$ cat src/rtl/seq_tx_10110.sv
// Serial frame transmitter: prefixes each payload word with the 10110 sync pattern and shifts it out MSB first.
// Optional even-parity bit after the payload is enabled by defining SEQ_TX_PARITY_EN.
module seq_tx_10110 #(
  parameter int         DATA_W   = 8,
  parameter int         GAP_LEN  = 2,
  parameter logic [4:0] SYNC_PAT = 5'b10110
) (
  input  logic              clk,
  input  logic              rst,
  input  logic [DATA_W-1:0] data_in,
  input  logic              data_valid,
  output logic              data_ready,
  output logic              seq_out,
  output logic              frame_active,
  output logic              tx_done,
  output logic [2:0]        state_dbg
);

  // Handshake: a word is taken on a rising clk edge where data_valid and
  // data_ready are both 1; data_in must stay stable until that edge, and
  // data_valid is ignored whenever data_ready is 0.

  localparam int CNT_MAX = (DATA_W > 5) ? DATA_W : 5;
  localparam int CNT_W   = $clog2(CNT_MAX);
  localparam int GAP_W   = (GAP_LEN > 1) ? $clog2(GAP_LEN) : 1;

  localparam logic [CNT_W-1:0] LAST_SYNC = CNT_W'(4);
  localparam logic [CNT_W-1:0] LAST_DATA = CNT_W'(DATA_W - 1);
  localparam logic [GAP_W-1:0] LAST_GAP  = GAP_W'(GAP_LEN - 1);

`ifdef SEQ_TX_PARITY_EN
  localparam bit PAR_EN = 1'b1;
`else
  localparam bit PAR_EN = 1'b0;
`endif

  typedef enum logic [2:0] {
    IDLE   = 3'd0,
    SYNC   = 3'd1,
    DATA   = 3'd2,
    PARITY = 3'd3,
    GAP    = 3'd4
  } state_t;

  state_t            state;
  logic [CNT_W-1:0]  cnt;
  logic [GAP_W-1:0]  gap_cnt;
  logic [DATA_W-1:0] shreg;
  logic [3:0]        sync_sh;
`ifdef SEQ_TX_PARITY_EN
  logic              parity;
`endif

  assign state_dbg = state;

  // Every output register is loaded with the value for the cycle that the
  // next state represents, so seq_out always shows the bit indexed by cnt.
  always_ff @(posedge clk or negedge rst) begin
    if (!rst) begin
      state        <= IDLE;
      cnt          <= '0;
      gap_cnt      <= '0;
      shreg        <= '0;
      sync_sh      <= '0;
`ifdef SEQ_TX_PARITY_EN
      parity       <= 1'b0;
`endif
      seq_out      <= 1'b0;
      frame_active <= 1'b0;
      tx_done      <= 1'b0;
      data_ready   <= 1'b0;
    end else begin
      case (state)
        IDLE: begin
          seq_out      <= 1'b0;
          frame_active <= 1'b0;
          tx_done      <= 1'b0;
          data_ready   <= 1'b1;
          if (data_valid && data_ready) begin
            shreg        <= data_in;
`ifdef SEQ_TX_PARITY_EN
            parity       <= ^data_in;
`endif
            sync_sh      <= SYNC_PAT[3:0];
            cnt          <= '0;
            state        <= SYNC;
            seq_out      <= SYNC_PAT[4];
            frame_active <= 1'b1;
            data_ready   <= 1'b0;
          end
        end

        SYNC: begin
          if (cnt == LAST_SYNC) begin
            state   <= DATA;
            cnt     <= '0;
            seq_out <= shreg[DATA_W-1];
            shreg   <= shreg << 1;
            tx_done <= !PAR_EN && (DATA_W == 1);
          end else begin
            cnt     <= cnt + CNT_W'(1);
            seq_out <= sync_sh[3];
            sync_sh <= {sync_sh[2:0], 1'b0};
          end
        end

        DATA: begin
          if (cnt == LAST_DATA) begin
`ifdef SEQ_TX_PARITY_EN
            state        <= PARITY;
            seq_out      <= parity;
            frame_active <= 1'b1;
            tx_done      <= 1'b1;
`else
            state        <= GAP;
            gap_cnt      <= '0;
            seq_out      <= 1'b0;
            frame_active <= 1'b0;
            tx_done      <= 1'b0;
`endif
          end else begin
            cnt     <= cnt + CNT_W'(1);
            seq_out <= shreg[DATA_W-1];
            shreg   <= shreg << 1;
            tx_done <= !PAR_EN && ((cnt + CNT_W'(1)) == LAST_DATA);
          end
        end

`ifdef SEQ_TX_PARITY_EN
        PARITY: begin
          state        <= GAP;
          gap_cnt      <= '0;
          seq_out      <= 1'b0;
          frame_active <= 1'b0;
          tx_done      <= 1'b0;
        end
`endif

        GAP: begin
          seq_out      <= 1'b0;
          frame_active <= 1'b0;
          tx_done      <= 1'b0;
          if (gap_cnt == LAST_GAP) begin
            state      <= IDLE;
            data_ready <= 1'b1;
          end else begin
            gap_cnt <= gap_cnt + GAP_W'(1);
          end
        end

        default: begin
          state        <= IDLE;
          seq_out      <= 1'b0;
          frame_active <= 1'b0;
          tx_done      <= 1'b0;
          data_ready   <= 1'b0;
        end
      endcase
    end
  end

endmodule

$ cat config.mk
export PLATFORM = ihp-sg13g2
export DESIGN_NAME = seq_tx_10110
export DESIGN_NICKNAME = d
export VERILOG_FILES = /design/src/rtl/seq_tx_10110.sv
export SDC_FILE = /design/constraint.sdc
export NUM_CORES = 1
export LEC_CHECK = 0
export BUFFER_PORTS_ARGS = -buffer_cell sg13g2_buf_2
export CELL_PAD_IN_SITES_DETAIL_PLACEMENT = 1
export CELL_PAD_IN_SITES_GLOBAL_PLACEMENT = 2
export CORE_AREA = 30 30 103 106
export DETAILED_ROUTE_END_ITERATION = 10
export DIE_AREA = 0 0 133 136
export PLACE_DENSITY_LB_ADDON = 0.25
export REMOVE_ABC_BUFFERS = 1
export SETUP_SLACK_MARGIN = 0.2
export SLEW_MARGIN = 40
export SYNTH_ARGS = -nofsm -noshare
export SYNTH_HDL_FRONTEND = slang
export SYNTH_SLANG_ARGS = --single-unit
$ cat constraint.sdc
create_clock -name clk -period 1.6 [get_ports clk]
set_input_delay 0.32 -clock clk [delete_from_list [all_inputs] [get_ports clk]]
set_output_delay 0.32 -clock clk [all_outputs]
set_load 0.01 [all_outputs]
$ cat ihp-sg13g2_excerpts/config.mk
# From ihp-sg13g2/config.mk (excerpt)
# A value set with ?= is a default, which the design's own settings replace.
export DONT_USE_CELLS += \
sg13g2_lgcp_1 \
sg13g2_sighold \
sg13g2_slgcp_1 \
sg13g2_dfrbp_2
export MIN_ROUTING_LAYER    ?= Metal2
export MAX_ROUTING_LAYER    ?= Metal5
$ cat ihp-sg13g2_excerpts/tech.lef
# From ihp-sg13g2/lef/sg13g2_tech.lef (excerpt)
LAYER Metal2
  TYPE ROUTING ;
  DIRECTION VERTICAL ;
  PITCH 0.48 ;
  WIDTH 0.20 ;
END Metal2
LAYER Metal3
  TYPE ROUTING ;
  DIRECTION HORIZONTAL ;
  PITCH 0.42 ;
  WIDTH 0.20 ;
END Metal3
LAYER Metal4
  TYPE ROUTING ;
  DIRECTION VERTICAL ;
  PITCH 0.48 ;
  WIDTH 0.20 ;
END Metal4
LAYER Metal5
  TYPE ROUTING ;
  DIRECTION HORIZONTAL ;
  PITCH 0.42 ;
  WIDTH 0.20 ;
END Metal5
# From ihp-sg13g2/lef/sg13g2_stdcell.lef (excerpt)
SITE CoreSite
  CLASS CORE ;
  SIZE 0.48 BY 3.78 ;
END CoreSite
$ cat ihp-sg13g2_excerpts/setRC.tcl
# From ihp-sg13g2/setRC.tcl (excerpt)
# Resistance in kohm and capacitance in pF, per um of wire. Final timing uses extracted values instead.
set_layer_rc -layer Metal2 -resistance 2.53519E-03 -capacitance 1.69121E-04
set_layer_rc -layer Metal3 -resistance 1.54329E-03 -capacitance 1.82832E-04
set_layer_rc -layer Metal4 -resistance 6.31424E-04 -capacitance 1.66454E-04
set_layer_rc -layer Metal5 -resistance 6.84051E-04 -capacitance 8.57431E-05
set_wire_rc -signal -resistance 2.07259E-03 -capacitance 1.73072E-04
set_wire_rc -clock -resistance 2.48603E-03 -capacitance 1.44812E-04
$ cat ihp-sg13g2_excerpts/cells.lib
/* Parts of the Liberty data used for synthesis and timing (excerpt, values as in the source).
   Cells: for some kinds of gate, the type with the most total area after synthesis of the first
   run. Some cells of the worst setup path after synthesis of the first run are included. Some of
   that path's arcs have their delay table, with only the index points near the path's slews and
   loads. Of an arc's conditions, only those that set its delay on the path are kept. Everything
   else is left out. */
/* ihp-sg13g2/lib/sg13g2_stdcell_typ_1p20V_25C.lib */
library (sg13g2_stdcell_typ_1p20V_25C) {
  delay_model : table_lookup;
  capacitive_load_unit (1,pf);
  leakage_power_unit : "1pW";
  time_unit : "1ns";
  voltage_unit : "1V";
  nom_temperature : 25;
  nom_voltage : 1.2;
  operating_conditions (sg13g2_stdcell_typ_1p20V_25C) {
    process : 1;
    temperature : 25;
    voltage : 1.2;
  }
  lu_table_template (TIMING_DELAY_7x7ds1) {
    variable_1 : input_net_transition;
    variable_2 : total_output_net_capacitance;
  }
  cell (sg13g2_a21oi_1) {
    area : 9.072;
    cell_leakage_power : 114.477;
    pin (Y) {
      direction : "output";
      function : "!((A1*A2)+B1)";
      timing () {
        related_pin : "A2";
        timing_sense : negative_unate;
        timing_type : combinational;
        cell_rise (TIMING_DELAY_7x7ds1) {
          index_1 ("0.0186, 0.0966");
          index_2 ("0.001, 0.0234");
          values ( \
            "0.0549455, 0.186451", \
            "0.0831245, 0.219637" \
          );
        }
      }
    }
    pin (A1) {
      direction : "input";
      capacitance : 0.00301392;
    }
    pin (A2) {
      direction : "input";
      capacitance : 0.00304949;
    }
    pin (B1) {
      direction : "input";
      capacitance : 0.00287829;
    }
  }
  cell (sg13g2_buf_8) {
    area : 23.5872;
    pin (X) {
      direction : "output";
      function : "A";
      timing () {
        related_pin : "A";
        timing_sense : positive_unate;
        timing_type : combinational;
        cell_rise (TIMING_DELAY_7x7ds1) {
          index_1 ("0.0186, 0.0966");
          index_2 ("0.001, 0.1872");
          values ( \
            "0.0558704, 0.128711", \
            "0.0936785, 0.167695" \
          );
        }
      }
    }
    pin (A) {
      direction : "input";
      capacitance : 0.00856578;
    }
  }
  cell (sg13g2_dfrbpq_1) {
    area : 48.9888;
    cell_leakage_power : 510.516;
    pin (Q) {
      direction : "output";
      function : "IQ";
      timing () {
        related_pin : "CLK";
        timing_sense : non_unate;
        timing_type : rising_edge;
        cell_rise (TIMING_DELAY_7x7ds1) {
          index_1 ("0.0186, 0.0966, 0.174");
          index_2 ("0.001, 0.0234, 0.039");
          values ( \
            "0.156312, 0.221556, 0.264872", \
            "0.193883, 0.259702, 0.303134", \
            "0.219552, 0.28525, 0.328671" \
          );
        }
      }
    }
    pin (CLK) {
      direction : "input";
      capacitance : 0.00276968;
    }
    pin (D) {
      direction : "input";
      capacitance : 0.00141962;
    }
    pin (RESET_B) {
      direction : "input";
      capacitance : 0.00508666;
    }
    ff (IQ,IQN) {
      clear : "RESET_B'";
      clocked_on : "CLK";
      next_state : "D";
    }
  }
  cell (sg13g2_mux2_1) {
    area : 18.144;
    cell_leakage_power : 246.339;
    pin (X) {
      direction : "output";
      function : "(!S*A0)+(S*A1)";
      timing () {
        related_pin : "A1";
        timing_sense : positive_unate;
        timing_type : combinational;
        cell_fall (TIMING_DELAY_7x7ds1) {
          index_1 ("0.0186, 0.0966");
          index_2 ("0.001, 0.0234, 0.039");
          values ( \
            "0.0969935, 0.171768, 0.209285", \
            "0.128675, 0.204437, 0.242149" \
          );
        }
      }
      timing () {
        related_pin : "S";
        timing_sense : negative_unate;
        timing_type : combinational;
        when : "(A0 * !A1)";
        cell_fall (TIMING_DELAY_7x7ds1) {
          index_1 ("0.0966, 0.174");
          index_2 ("0.001, 0.0234");
          values ( \
            "0.171992, 0.237997", \
            "0.193266, 0.259153" \
          );
        }
      }
    }
    pin (A0) {
      direction : "input";
      capacitance : 0.00278055;
    }
    pin (A1) {
      direction : "input";
      capacitance : 0.00288461;
    }
    pin (S) {
      direction : "input";
      capacitance : 0.00505031;
    }
  }
  cell (sg13g2_nand2b_2) {
    area : 14.5152;
    pin (Y) {
      direction : "output";
      function : "!(!A_N*B)";
      timing () {
        related_pin : "B";
        timing_sense : negative_unate;
        timing_type : combinational;
        cell_fall (TIMING_DELAY_7x7ds1) {
          index_1 ("0.0186, 0.0966");
          index_2 ("0.001, 0.0468");
          values ( \
            "0.0274965, 0.129096", \
            "0.0485484, 0.170376" \
          );
        }
      }
    }
    pin (A_N) {
      direction : "input";
      capacitance : 0.00219968;
    }
    pin (B) {
      direction : "input";
      capacitance : 0.00561566;
    }
  }
  cell (sg13g2_nor2_1) {
    area : 7.2576;
    cell_leakage_power : 82.9235;
    pin (Y) {
      direction : "output";
      function : "!(A+B)";
    }
    pin (A) {
      direction : "input";
      capacitance : 0.00304068;
    }
    pin (B) {
      direction : "input";
      capacitance : 0.00291906;
    }
  }
}
After elaboration in Yosys (flattened, before gate mapping)
Index checks and enable logic that the tools add are counted.

word-level totals
  register bits after elaboration = 23
  input port bits = 11
  output and inout port bits = 7
  logic and storage cells = 68

operators by class
  add/sub/neg operators = 2
  eq/ne operators = 12
  mux-type cells = 30
  bitwise operators = 2
  reduce and logical (&&, ||, !) cells = 13

operators with widths
  kind                   number
  $mux W8                3
  $pmux W8 S3            1
  $mux W3                7
  $eq A3 B3 Y1 const B   4
  $ne A2 B2 Y1 const B   6
  $pmux W3 S4            1
  $mux W1                9
  $pmux W1 S3            3
  $pmux W3 S3            1
  $mux W4                2
  $pmux W4 S2            1
  $reduce_and A4 Y1      2
  $reduce_and A2 Y1      3
  $reduce_and A3 Y1      2
  $pmux W1 S2            2
  $reduce_bool A2 Y1     2
  $add A3 B1 Y3 const B  1
  $eq A3 B1 Y1 const B   1
  $eq A3 B2 Y1 const B   1
  $logic_not A3 Y1       1
  $reduce_bool A3 Y1     1
  $not A1 Y1             2
  $reduce_or A2 Y1       1
  $add A1 B1 Y1 const B  1
  $logic_and A1 B1 Y1    1

Logic depth before layout (Yosys ltp)
Gate-level depths: netlist of the first run.

  word-level depth = 4
  mapped depth = 6
  mapped depth without buffers = 5

Least setup slack after synthesis of the first run
No wires, ideal clock.

  path kind = register to register
  from = register state[0] (netlist: state_dbg[0])
  to = register shreg[1]
  library setup time = 0.122 ns
  data arrival time = 0.873 ns
  required time = 1.478 ns
  slack = 0.606 ns
  stages on the path, launching flop included = 7
  buffers on the path = 2
  period minus slack after synthesis = 0.994 ns
  path through = dfrbpq_1 -> buf_8 -> nand2b_2 -> a21oi_1 -> buf_2 -> mux2_1 -> mux2_1

on the way
  cells in the longest elaborated chain, start to end = 3
  elaborated cells between the ends (all ways) = 9

RTL lines
  element                                                              line  text
  from (decl)                                                          45    state_t state;
  from (signal assigned)                                               60    state <= IDLE;
  from (signal assigned)                                               86    state <= SYNC;
  from (signal assigned)                                               95    state <= DATA;
  $eq A3 B2 Y1, or another cell as far along                           73    case (state)
  $ne A2 B2 Y1 (no line) / $reduce_bool A3 Y1 (equally long branches)  n/a
  $reduce_and A4 Y1 (no line)                                          n/a
  to (signal assigned)                                                 80    shreg <= data_in;
  to (signal assigned)                                                 98    shreg <= shreg << 1;
  to (signal assigned)                                                 124   shreg <= shreg << 1;
  to (decl)                                                            48    logic [DATA_W-1:0] shreg;

Parallel ways exist; a longest one is shown, timed or not.
A chain may end at the register's enable or synchronous reset.

Worst setup path in the final report of the first run
  from = register state[1] (netlist: state_dbg[1])
  to = register shreg[1]

The elaborated chain is that of the path after synthesis.

The excerpt's cells in the synthesized netlist of the first run
cells by type
  cell type                      number  total area (um^2)
  dfrbpq_1                       22      1,077.8
  mux2_1                         18      326.6
  a21oi_1                        9       81.6
  nor2_1                         8       58.1
  buf_8                          2       47.2
  nand2b_2                       2       29.0
  types not in the excerpt (22)  54      526.0
  all cells                      115     2,146.3

Worst setup path after synthesis of the first run, arc by arc
No wires, ideal clock.

start of the path
  path kind = register to register
  launch clock arrival = 0.0000 ns

arcs
  cell type  pins      edges         input slew (ns)  fanout  output load (pF)  cell delay (ns)
  dfrbpq_1   CLK to Q  rise to rise  0.0000           3       0.0210            0.2054
  buf_8      A to X    rise to rise  0.0938           10      0.0349            0.1058
  nand2b_2   B to Y    rise to fall  0.0339           4       0.0118            0.0566
  a21oi_1    A2 to Y   fall to rise  0.0512           1       0.0027            0.0766
  buf_2      A to X    rise to rise  0.0620           10      0.0449            0.1446
  mux2_1     S to X    rise to fall  0.1006           1       0.0028            0.1785
  mux2_1     A1 to X   fall to fall  0.0350           1       0.0014            0.1051

end of the path
  data arrival time = 0.8727 ns
  required time = 1.4782 ns
  slack = 0.6055 ns

==> results of run 1 <==
==> metal layers <==
layer	wire [um]	up-vias	track usage	part of all wire
Metal5	0	-	0	0
Metal4	17	0	0	0.0042
Metal3	1723	5	0.05054	0.43
Metal2	2300	395	0.08132	0.57
Metal1	-	477	-	-
==> cells in the mapped netlist (2+ instances only) <==
cell             instances
sg13g2_nand3_1           4
sg13g2_a21o_1            4
sg13g2_nor2b_1           3
sg13g2_nand2b_1          4
sg13g2_nand2_1           6
sg13g2_nand2b_2          2
sg13g2_o21ai_1           4
sg13g2_nor2_2            2
sg13g2_dfrbpq_1         22
sg13g2_nor3_1            2
sg13g2_mux2_1           18
sg13g2_buf_8             2
sg13g2_a22oi_1           4
sg13g2_or2_1             2
sg13g2_and2_1            3
sg13g2_nand4_1           2
sg13g2_inv_1             5
sg13g2_a21oi_1           9
sg13g2_nor2_1            8
==> placed cells by master (no fill, tap or decap), types with 5 or more instances in the layout <==
cell type,synthesis,final
sg13g2_buf_4,1,5
sg13g2_nand2_1,6,6
sg13g2_nor2_1,8,8
sg13g2_inv_1,5,7
sg13g2_buf_2,1,17
sg13g2_mux2_1,18,18
sg13g2_dfrbpq_1,22,22
sg13g2_a21oi_1,9,8
sg13g2_buf_1,1,8
==> cell type report <==
type,instances,area share
flip-flops and latches,22,0.4548
multi-input cells,83,0.4089
repair buffers,25,0.08959
clock buffers,5,0.03063
inverters,5,0.01149
clock inverters,2,0.004594
==> metrics by stage <==
stage	setup WS, ps	hold WS (ps)	utilization	instances
floorplan	327.8	281.5	-	110
global placement	334.3	303.3	0.4162	135
detailed placement	262.0	305.7	0.4162	135
CTS	242.2	319.1	0.4315	142
global route	253.9	321.5	0.4325	142
finish	337.9	314.6	0.4325	142
==> cells by family (layout without fill, tap and decap cells) <==
| family | count (synthesis) | count (layout) | share of synthesized area |
|---|---|---|---|
| muxes | 18 | 18 | 0.1522 |
| and+or+nand+nor | 43 | 43 | 0.1911 |
| AOI/OAI and AO/OA | 22 | 22 | 0.1056 |
| DFF | 22 | 22 | 0.5021 |
| buffers and inverters | 10 | 37 | 0.04903 |
==> report_power, final <==
part           total (mW)  switching, mW  internal (mW)
registers            1.22          0.118           1.10
clock network       0.249          0.130          0.119
logic               0.949          0.420          0.529
total                2.41          0.667           1.75
==> worst max-delay path, cell delays in order (launching register included) <==
cell	delay (ps)
sg13g2_dfrbpq_1	210
sg13g2_buf_1	160
sg13g2_nor2_2	80
sg13g2_nand2_1	70
sg13g2_or2_2	110
sg13g2_and4_1	290
sg13g2_mux2_1	220
==> registers in the layout, indices dropped and copies added (netlist names) <==
name	count
cnt	3
data_ready	1
frame_active	1
gap_cnt	1
seq_out	1
shreg	8
state_dbg	3
sync_sh	3
tx_done	1
==> worst paths after layout <==
check	slack (ps)	depth (start not counted)	startpoint	to
max	340	6	state_dbg[1]	shreg[1]
min	310	1	shreg[7]	seq_out
min reg2reg	310	1	shreg[7]	seq_out
max in group asynchronous	970	2	rst	state_dbg[0]
max reg2reg	340	6	state_dbg[1]	shreg[1]
min in group asynchronous	330	1	rst	shreg[3]
==> Implementation_results.wiki, run 1 <==
{| class="wikitable"
! Metric !! Value
|-
| Outcome || completed
|-
| Most instantiated flip-flop cell in the synthesis netlist || sg13g2_dfrbpq_1
|-
| Most area-consuming cells after synthesis || sg13g2_dfrbpq_1 (50%), sg13g2_mux2_1 (15%), sg13g2_a21oi_1 (3.8%)
|-
| Total of flip-flops plus latches after synthesis || 22
|-
| Final hold viol count || 0
|-
| Router iterations before antenna repair || 4
|-
| Number of antenna violations at the first check in global routing || 0
|-
| Detailed-route DRC error count || 0
|-
| H-tree lvl count || 2
|-
| Maximum VDD drop || slightly above 0.006 V
|-
| Wire length of the first global-routing pass || 6.228 mm
|-
| Area added between synthesis and finish || 10.40%
|-
| Post-cts sizing count || 0
|-
| Share of the synthesized area in the top cell type || 0.5021
|-
| Average wire per cell in the routed design || ~28 um
|-
| Die Ht || between 100 and 150 um
|-
| Insertion delay of the later-clocked pin in the worst-skew pair || 190 ps
|-
| Sequential area share after synthesis || 0.5021
|-
| Number of well taps || 0
|-
| Minimum clock period after layout || between 1000 and 1500 ps
|-
| Number of buffers created by CTS || 5
|-
| Via count normalized by instance count || around 6
|-
| Final weighted congestion of routability-driven global placement || roughly 0.48
|-
| Total leakage power || just under 200 nW
|-
| Worst clock skew on the final layout || between 7 and 8 ps
|-
| Total Routing Usage GR || 0.03197
|-
| Number of max-capacitance violations reported || 0
|-
| Fraction of layout instances using a drive strength above 1 || 0.2042
|-
| Library cell occupying the most area in the post-synthesis netlist || sg13g2_dfrbpq_1
|-
| Number of placement rows || 20
|-
| DR iter-0 viols || 47
|-
| Crit path capture type || flip-flop
|-
| Area taken by multi-input logic gates || between 900 and 1000 um^2
|-
| Upper clock frequency limit || just under 800 MHz
|-
| Min-delay worst type || reg -> reg
|-
| Hold-fix buffers at CTS || 0
|-
| Largest net degree at the start of global routing || 9
|-
| Effective utilization at floorplan || 0.3917
|-
| Unrepaired setup endpoints after global routing || false
|-
| Worst EP required || around 1700 ps
|-
| Critical path fanouts, max || 8
|-
| Ys Warns || 1
|-
| Arrival time reported for the critical path endpoint || 1340 ps
|-
| Post-Syn Instances || between 100 and 150
|-
| Worst setup path class || reg -> reg
|-
| Finished Cell Area || between 2000 and 2500 um^2
|-
| Chip Width || between 100 and 150 um
|-
| Fill cells || between 300 and 400
|-
| Total Power || about 2.4 mW
|-
| CTS root buf || sg13g2_buf_4
|-
| CTS sink cnt || 22
|-
| Total number of nets in the final design || between 150 and 200
|-
| Number of top-level pins || 18
|-
| Die area || approximately 18000 um^2
|-
| Area taken by flip-flops and latches || between 1000 and 1500 um^2
|-
| Number of buffers inserted by port buffering || 17
|-
| Share of the clock period used by the worst path after layout || 0.7888
|-
| Routed WL || just over 4 mm
|-
| Placeable core region || approximately 5500 um^2
|-
| Setup TNS || 0 ps
|-
| Detail Placement HPWL || ~3.2 mm
|-
| Worst-Margin Slew || roughly 260 ps
|-
| Vias || 877
|-
| Area after DPL || between 2000 and 2500 um^2
|-
| Mean area per synthesized cell || approximately 19 um^2
|-
| Vias in the first global route || roughly 940
|-
| CTS max path bufs || 2
|-
| Max Transition Viols Final || 0
|-
| Clock-pin slew on the worst setup and hold paths || roughly 50 ps
|-
| Post-synthesis instance area || 2146 um^2
|-
| Overflow after GRT || 0
|-
| Synth unique cells || 28
|-
| Tightest slew margin relative to the limit || 0.8976
|-
| Number of setup violations in the final report || 0
|-
| Setup crit start kind || flip-flop
|-
| Number of buffers added for setup after CTS || 0
|-
| P per Cell Area || 1019 nW/um^2
|-
| Max-fanout violation count || 0
|-
| Number of antenna cells inserted || 0
|-
| TritonCTS clock tree || done
|-
| Number of nets still failing antenna checks after routing || 0
|}
No activity file was read; power rests on OpenSTA's default activity.
==> run 2: changes to the inputs <==
--- a/config.mk
+++ b/config.mk
@@ -8,9 +8,9 @@
 export BUFFER_PORTS_ARGS = -buffer_cell sg13g2_buf_2
 export CELL_PAD_IN_SITES_DETAIL_PLACEMENT = 1
 export CELL_PAD_IN_SITES_GLOBAL_PLACEMENT = 2
-export CORE_AREA = 30 30 103 106
+export CORE_AREA = 30 30 106 109
 export DETAILED_ROUTE_END_ITERATION = 10
-export DIE_AREA = 0 0 133 136
+export DIE_AREA = 0 0 136 139
 export PLACE_DENSITY_LB_ADDON = 0.25
 export REMOVE_ABC_BUFFERS = 1
 export SETUP_SLACK_MARGIN = 0.2
==> constraint.sdc (replaced) <==
create_clock -name clk -period 1.25 [get_ports clk]
set_input_delay 0.25 -clock clk [delete_from_list [all_inputs] [get_ports clk]]
set_output_delay 0.25 -clock clk [all_outputs]
set_load 0.01 [all_outputs]
==> run 2 against run 1 <==
Net effect: clock power is 24% higher; cell count increased by 11%; critical path depth fell by 2; sequential share of layout area fell by 2.6 points; worst setup slack worse by 130 ps; first-iteration DRC count shrank 60%; global-route usage is 0.13 points lower; sequential cell count is the same; via count grew 7.2%; largest cell class unchanged; highest routed layer unchanged.
==> Implementation_results.wiki, run 2 (synthesis results as in run 1) <==
{| class="wikitable"
! Metric !! Value
|-
| Maximum cell stage delay along the critical path || 310 ps (+20 ps)
|-
| Crit path capture type || flip-flop
|-
| Min-delay worst type || in -> async
|-
| Detailed-route DRC error count || 0 (unchanged)
|-
| Outcome || completed
|-
| Insertion delay of the later-clocked pin in the worst-skew pair || 190 ps (about the same)
|-
| Number of max-capacitance violations reported || 0 (unchanged)
|-
| Max Transition Viols Final || 0 (unchanged)
|-
| Wire length of the first global-routing pass || 6.436 mm (+3.3%)
|-
| Endpoint of the worst register-to-register path || shreg[6]
|-
| CTS root buf || sg13g2_buf_4
|-
| H-tree lvl count || 2 (unchanged)
|-
| TritonCTS clock tree || done
|-
| Worst EP required || 1320 ps (-360 ps)
|-
| Total number of nets in the final design || 169 (+10%)
|-
| Fraction of layout instances using a drive strength above 1 || 0.2595 (+0.05527)
|-
| Tightest slew margin relative to the limit || 0.9210 (+0.02343)
|-
| CTS sink cnt || 22 (unchanged)
|-
| Placeable core region || 5697 um^2 (+4.0%)
|-
| Final weighted congestion of routability-driven global placement || 0.4681 (-3.1%)
|-
| Number of antenna violations at the first check in global routing || 0 (unchanged)
|-
| P per Cell Area || 1274 nW/um^2 (+25%)
|-
| Hold-fix buffers at CTS || 0 (unchanged)
|-
| Effective utilization at floorplan || 0.3768 (-0.01497)
|-
| Worst clock skew on the final layout || 6.679 ps (-1.118 ps)
|-
| Max-fanout violation count || 0 (unchanged)
|-
| List of cells traversed by the critical path || buf_2 > a21oi_1 > and4_2 > mux2_1
|-
| Slowest stage cell on the critical path || sg13g2_and4_2
|-
| Number of antenna cells inserted || 0 (unchanged)
|-
| Number of placement rows || 20 (unchanged)
|-
| Number of well taps || 0 (unchanged)
|-
| Vias in the first global route || 1056 (+13%)
|-
| Unrepaired setup endpoints after global routing || true
|-
| Minimum clock period after layout || 1043 ps (-219.5 ps)
|-
| Router iterations before antenna repair || 4 (unchanged)
|-
| Chip Width || 136 um (+2.3%)
|-
| Number of buffers inserted by port buffering || 17 (unchanged)
|-
| Most flops, register || shreg
|-
| Area added between synthesis and finish || 17.75%
|-
| Average wire per cell in the routed design || 25.75 um (-9.5%)
|-
| Final hold viol count || 0 (unchanged)
|-
| Die area || 18900 um^2 (+4.5%)
|-
| Reg2Reg Launch Point || state_dbg[2]
|-
| Largest net degree at the start of global routing || 9 (unchanged)
|-
| Worst setup path class || reg -> reg
|-
| Total Power || 3.220 mW (+33%)
|-
| Worst r2r path cells || 4 (-2)
|-
| Routed WL || 4.068 mm (+0.67%)
|-
| Critical path fanouts, max || 8 (unchanged)
|-
| Upper clock frequency limit || 959.1 MHz (+21%)
|-
| Worst-Margin Slew || 198.0 ps (-58.74 ps)
|-
| Number of nets still failing antenna checks after routing || 0 (unchanged)
|-
| Total leakage power || 197.1 nW (+1.9%)
|-
| Detail Placement HPWL || 3.111 mm (-2.2%)
|-
| Total Routing Usage GR || 0.03067 (-0.001297)
|-
| Number of top-level pins || 18 (unchanged)
|-
| CTS max path bufs || 2 (unchanged)
|-
| Commonest non-fill, non-tap cells in the layout || sg13g2_buf_2 (21), sg13g2_mux2_1 (18), sg13g2_dfrbpq_1 (18), sg13g2_buf_1 (18), sg13g2_a21oi_1 (9)
|-
| Slack of the worst reg-to-reg path || 210 ps (-130 ps)
|-
| Fill cells || 396 (+3.4%)
|-
| Arrival time reported for the critical path endpoint || 1120 ps (-220 ps)
|-
| Share of the clock period used by the worst path after layout || 0.8341 (+0.04529)
|-
| Number of flip-flops in the largest register || 8 (unchanged)
|-
| Vias || 940 (+7.2%)
|-
| Number of buffers created by CTS || 5 (unchanged)
|-
| Overflow after GRT || 0 (unchanged)
|-
| DR iter-0 viols || 19 (-60%)
|-
| Setup crit start kind || flip-flop
|-
| Die Ht || 139 um (+2.2%)
|-
| Most common cell after layout, fill and taps aside || sg13g2_buf_2
|-
| Clock-pin slew on the worst setup and hold paths || 40 ps (about the same)
|-
| Number of setup violations in the final report || 0 (unchanged)
|-
| Via count normalized by instance count || 5.949 (-3.7%)
|-
| Maximum VDD drop || 0.007791 V (+25%)
|-
| Worst hold slack across all endpoints || 258.2 ps (-56.42 ps)
|}
==> run 2: through the flow <==
| step | util | instance area [um^2] | setup TNS (ps) | worst slack, ps | cells |
|---|---|---|---|---|---|
| after global routing | 0.4436 | 2527 | 0 | 156.4 | 158 |
| after CTS | 0.4347 | 2477 | 0 | 201.2 | 155 |
| final | 0.4436 | 2527 | 0 | 207.4 | 158 |
| after global placement | 0.4083 | 2326 | 0 | 56.84 | 141 |
| after detailed placement | 0.4083 | 2326 | 0 | 52.51 | 141 |
| after floorplan | - | 2068 | -155.2 | -22.17 | 110 |
==> run 2: how the worst max path moves through the flow <==
stage / startpoint / slack, ps / depth (start not counted) / end
after floorplan: state_dbg[1] / -20 / 4 / shreg[1]
after global placement: state_dbg[1] / 60 / 7 / frame_active
after detailed placement: state_dbg[1] / 50 / 7 / frame_active
after CTS: cnt[1] / 200 / 5 / shreg[6]
after global routing: state_dbg[2] / 160 / 4 / shreg[6]
final: state_dbg[2] / 210 / 4 / shreg[6]
==> run 2: layout make-up <==
class                      count  area (um^2)  area share
timing repair buffer          41        359.3      0.1421
clock buffer                   5        72.58     0.02871
clock inverter                 2        10.89    0.004307
inverter                       5        27.22     0.01077
sequential                    22         1085      0.4293
multi-input combinational     83        972.5      0.3848
==> run 2: metal layers <==
layer | GRT usage | vias up | part of all wire | routed length [um]
Metal5 | 0 | - | 0 | 0
Metal4 | 0 | 0 | 0.0047 | 19
Metal3 | 0.05012 | 4 | 0.44 | 1800
Metal2 | 0.07472 | 425 | 0.55 | 2249
Metal1 | - | 511 | - | -
==> run 2: report_power, final <==
group          internal [mW]  switching (mW)
logic                  0.783           0.580
clock network          0.152           0.157
registers               1.42           0.132
total                   2.35           0.868
==> run 2: repair_timing <==
item                                    in CTS  in global routing
pin swaps                                    2                  3
resized for setup                            7                  5
setup buffers                                7                  3
endpoints found under the setup margin      15                 13
endpoints found under the hold margin        0                  0
==> run 2: worst max-delay path: cells and delay by family (launching register included) <==
kind                   cells  cell delay (ps)
AND/OR/NAND/NOR            1              310
flip-flops                 1              200
multiplexers               1              190
AO/OA/AOI/OAI              1              120
buffers and inverters      1              100
==> run 3: changes to the inputs <==
--- a/config.mk
+++ b/config.mk
@@ -8,9 +8,9 @@
 export BUFFER_PORTS_ARGS = -buffer_cell sg13g2_buf_2
 export CELL_PAD_IN_SITES_DETAIL_PLACEMENT = 1
 export CELL_PAD_IN_SITES_GLOBAL_PLACEMENT = 2
-export CORE_AREA = 30 30 106 109
+export CORE_AREA = 30 30 110 113
 export DETAILED_ROUTE_END_ITERATION = 10
-export DIE_AREA = 0 0 136 139
+export DIE_AREA = 0 0 140 143
 export PLACE_DENSITY_LB_ADDON = 0.25
 export REMOVE_ABC_BUFFERS = 1
 export SETUP_SLACK_MARGIN = 0.2
==> constraint.sdc (replaced) <==
create_clock -name clk -period 0.87 [get_ports clk]
set_input_delay 0.174 -clock clk [delete_from_list [all_inputs] [get_ports clk]]
set_output_delay 0.174 -clock clk [all_outputs]
set_load 0.01 [all_outputs]
==> run 3 against run 2 <==
Net effect: combinational power increased by 100%; non-clock buffer count is 37 higher; clock skew hardly changed; the flow now finishes with violations (negative setup slack); routed wire length increased by 20%; count of clock-buffer cells in the layout did not move.
==> Implementation_results.wiki, run 3 (synthesis results as in run 1) <==
{| class="wikitable"
! Metric !! Value
|-
| Outcome || finished, violations left
|-
| Violations in the final reports || negative setup slack
|-
| Die area || 20020 um^2 (+5.9%)
|-
| Via count normalized by instance count || 5.421 (-8.9%)
|-
| Part of the total power dissipated in the clock network || 0.085 (-0.011)
|-
| Cell internal pwr || 3.991 mW (+70%)
|-
| CTS sink cnt || 22 (unchanged)
|-
| Crit path capture type || flip-flop
|-
| Unrepaired setup endpoints after global routing || true
|-
| Worst hold slack across all endpoints || 224.5 ps (-33.76 ps)
|-
| Worst setup path class || reg -> reg
|-
| Hold-fix buffers at CTS || 0 (unchanged)
|-
| Number of max-capacitance violations reported || 0 (unchanged)
|-
| Area added between synthesis and finish || 42.60%
|-
| Router iterations before antenna repair || 4 (unchanged)
|-
| Tightest slew margin relative to the limit || 0.9395 (+0.01847)
|-
| Insertion delay of the later-clocked pin in the worst-skew pair || 190 ps (about the same)
|-
| CTS max path bufs || 2 (unchanged)
|-
| Routed WL || 4.900 mm (+20%)
|-
| Wire length of the first global-routing pass || 7.567 mm (+18%)
|-
| Number of placement rows || 21 (+5.0%)
|-
| Post-layout instance count excluding filler cells || 195 (+23%)
|-
| Fill cells || 447 (+13%)
|-
| Setup TNS || -1711 ps (-1711 ps)
|-
| H-tree lvl count || 2 (unchanged)
|-
| Max-fanout violation count || 0 (unchanged)
|-
| Final weighted congestion of routability-driven global placement || 0.4786 (+2.2%)
|-
| Detail Placement HPWL || 3.500 mm (+13%)
|-
| Vias in the first global route || 1169 (+11%)
|-
| Maximum VDD drop || 0.01490 V (+91%)
|-
| Switch Pwr || 1.499 mW (+73%)
|-
| Share of total power in combinational logic || 0.502 (+0.079)
|-
| Setup crit start kind || flip-flop
|-
| Share of the clock period used by the worst path after layout || 1.165 (+0.3314)
|-
| Worst-Margin Slew || 151.7 ps (-46.32 ps)
|-
| Average wire per cell in the routed design || 25.13 um (-2.4%)
|-
| Inst Count DP || 168 (+19%)
|-
| Arrival time reported for the critical path endpoint || 1100 ps (-20 ps)
|-
| Switching power share of the total || 0.2731 (+0.003504)
|-
| Worst clock skew on the final layout || 6.902 ps (+0.2228 ps)
|-
| Final setup slack of the worst path || -144.0 ps (-351.3 ps)
|-
| Worst EP required || 950 ps (-370 ps)
|-
| Largest net degree at the start of global routing || 9 (unchanged)
|-
| Number of well taps || 0 (unchanged)
|-
| Min-delay worst type || in -> async
|-
| DR iter-0 viols || 32 (+13)
|-
| Number of top-level pins || 18 (unchanged)
|-
| Number of antenna violations at the first check in global routing || 0 (unchanged)
|-
| Number of nets still failing antenna checks after routing || 0 (unchanged)
|-
| Most common cell after layout, fill and taps aside || sg13g2_buf_1
|-
| Placeable core region || 6325 um^2 (+11%)
|-
| Max Transition Viols Final || 0 (unchanged)
|-
| Upper clock frequency limit || 986.2 MHz (+2.8%)
|-
| Most flops, register || shreg
|-
| Number of antenna cells inserted || 0 (unchanged)
|-
| P per Cell Area || 1794 nW/um^2 (+41%)
|-
| Die Ht || 143 um (+2.9%)
|-
| Detailed-route DRC error count || 0 (unchanged)
|-
| Fraction of layout instances using a drive strength above 1 || 0.3897 (+0.1302)
|-
| Total number of nets in the final design || 206 (+22%)
|-
| TritonCTS clock tree || done
|-
| Overflow after GRT || 0 (unchanged)
|-
| Core occupancy in the finished layout || 0.4839 (+0.04030)
|-
| Minimum clock period after layout || 1014 ps (-28.68 ps)
|-
| Clock-pin slew on the worst setup and hold paths || 50 ps (about the same)
|-
| Total leakage power || 206.0 nW (+4.5%)
|-
| Final hold viol count || 0 (unchanged)
|-
| Effective utilization at floorplan || 0.3394 (-0.03739)
|-
| Number of buffers created by CTS || 5 (unchanged)
|-
| Number of flip-flops in the largest register || 8 (unchanged)
|-
| Total Routing Usage GR || 0.03385 (+0.003183)
|-
| Vias || 1057 (+12%)
|-
| Number of setup violations in the final report || 18 (+18)
|-
| CTS root buf || sg13g2_buf_4
|-
| Share of power burned in registers || 0.413 (-0.068)
|-
| Chip Width || 140 um (+2.9%)
|-
| Critical path fanouts, max || 6 (-2)
|-
| Commonest non-fill, non-tap cells in the layout || sg13g2_buf_1 (34), sg13g2_buf_2 (30), sg13g2_mux2_1 (18), sg13g2_dfrbpq_1 (15), sg13g2_buf_8 (12)
|-
| Number of buffers inserted by port buffering || 17 (unchanged)
|}
[run 3: cell count changes in the layout (fill, tap and decap cells not counted), moves of 2 or more]
cell	change
sg13g2_buf_8	+11
sg13g2_nor2_1	-4
sg13g2_nor3_2	+2
sg13g2_dfrbpq_1	-3
sg13g2_buf_2	+9
sg13g2_nor3_1	-2
sg13g2_buf_1	+16
sg13g2_a21oi_1	-3
sg13g2_dfrbpq_2	+3
sg13g2_nor2_2	+4
sg13g2_a21oi_2	+3
[run 3: repair_timing]
action | 4_1_cts | 5_1_grt
endpoints found under the hold margin | 0 | 0
setup endpoints to repair | 27 | 28
gates resized for setup | 28 | 23
pin swaps | 17 | 9
setup buffers | 12 | 8
[run 3: area by class of cell]
class	count	area, um^2	area share
inverters	5	27.22	0.008892
clock inverters	2	10.89	0.003557
flip-flops and latches	22	1090	0.3563
repair buffers	78	831.0	0.2715
multi-input cells	83	1029	0.3361
clock buffers	5	72.58	0.02371
[run 3: critical path, stage by stage, from the launching register on]
cell and delay, ps:
sg13g2_dfrbpq_2 250, sg13g2_buf_8 100, sg13g2_buf_1 70, sg13g2_nand3b_1 100
sg13g2_nand4_1 120, sg13g2_a221oi_1 170, sg13g2_a21o_1 110
[run 3: final timing paths]
kind / startpoint / slack, ps / cells after the start / endpoint
min in group clk: data_in[0] / 250 / 3 / shreg[0]
max in group asynchronous: rst / 420 / 2 / shreg[0]
worst min-delay path: rst / 220 / 1 / shreg[3]
worst max register to register: state_dbg[1] / -140 / 6 / cnt[2]
worst max-delay path: state_dbg[1] / -140 / 6 / cnt[2]
worst min register to register: sync_sh[1] / 320 / 1 / sync_sh[1]
[run 3: power by group through the flow]
stage | Sequential (mW) | Combinational (mW) | Clock [mW]
floorplan | 2.26 | 1.30 | 0
global placement | 2.21 | 2.09 | 0
detailed placement | 2.23 | 2.15 | 0
CTS | 2.24 | 2.46 | 0.471
global route | 2.31 | 2.98 | 0.526
finish | 2.27 | 2.76 | 0.465
[run 3: routing by layer]
layer / vias up / global-route usage / wire length [um] / part of all wire
Metal1: 579 / - / - / -
Metal2: 472 / 0.08591 / 2880 / 0.59
Metal4: 0 / 0 / 47 / 0.0096
Metal5: - / 0 / 0 / 0
Metal3: 6 / 0.05357 / 1972 / 0.40
[run 3: stage by stage]
| stage | power (mW) | setup WS (ps) | cell area, um^2 |
|---|---|---|---|
| 6_report | 5.491 | -144.0 | 3061 |
| 5_1_grt | 5.822 | -219.0 | 3061 |
| 4_1_cts | 5.168 | -105.4 | 2863 |
| 3_5_place_dp | 4.379 | -157.9 | 2547 |
| 3_3_place_gp | 4.302 | -103.3 | 2547 |
| 2_1_floorplan | 3.551 | -402.2 | 2068 |
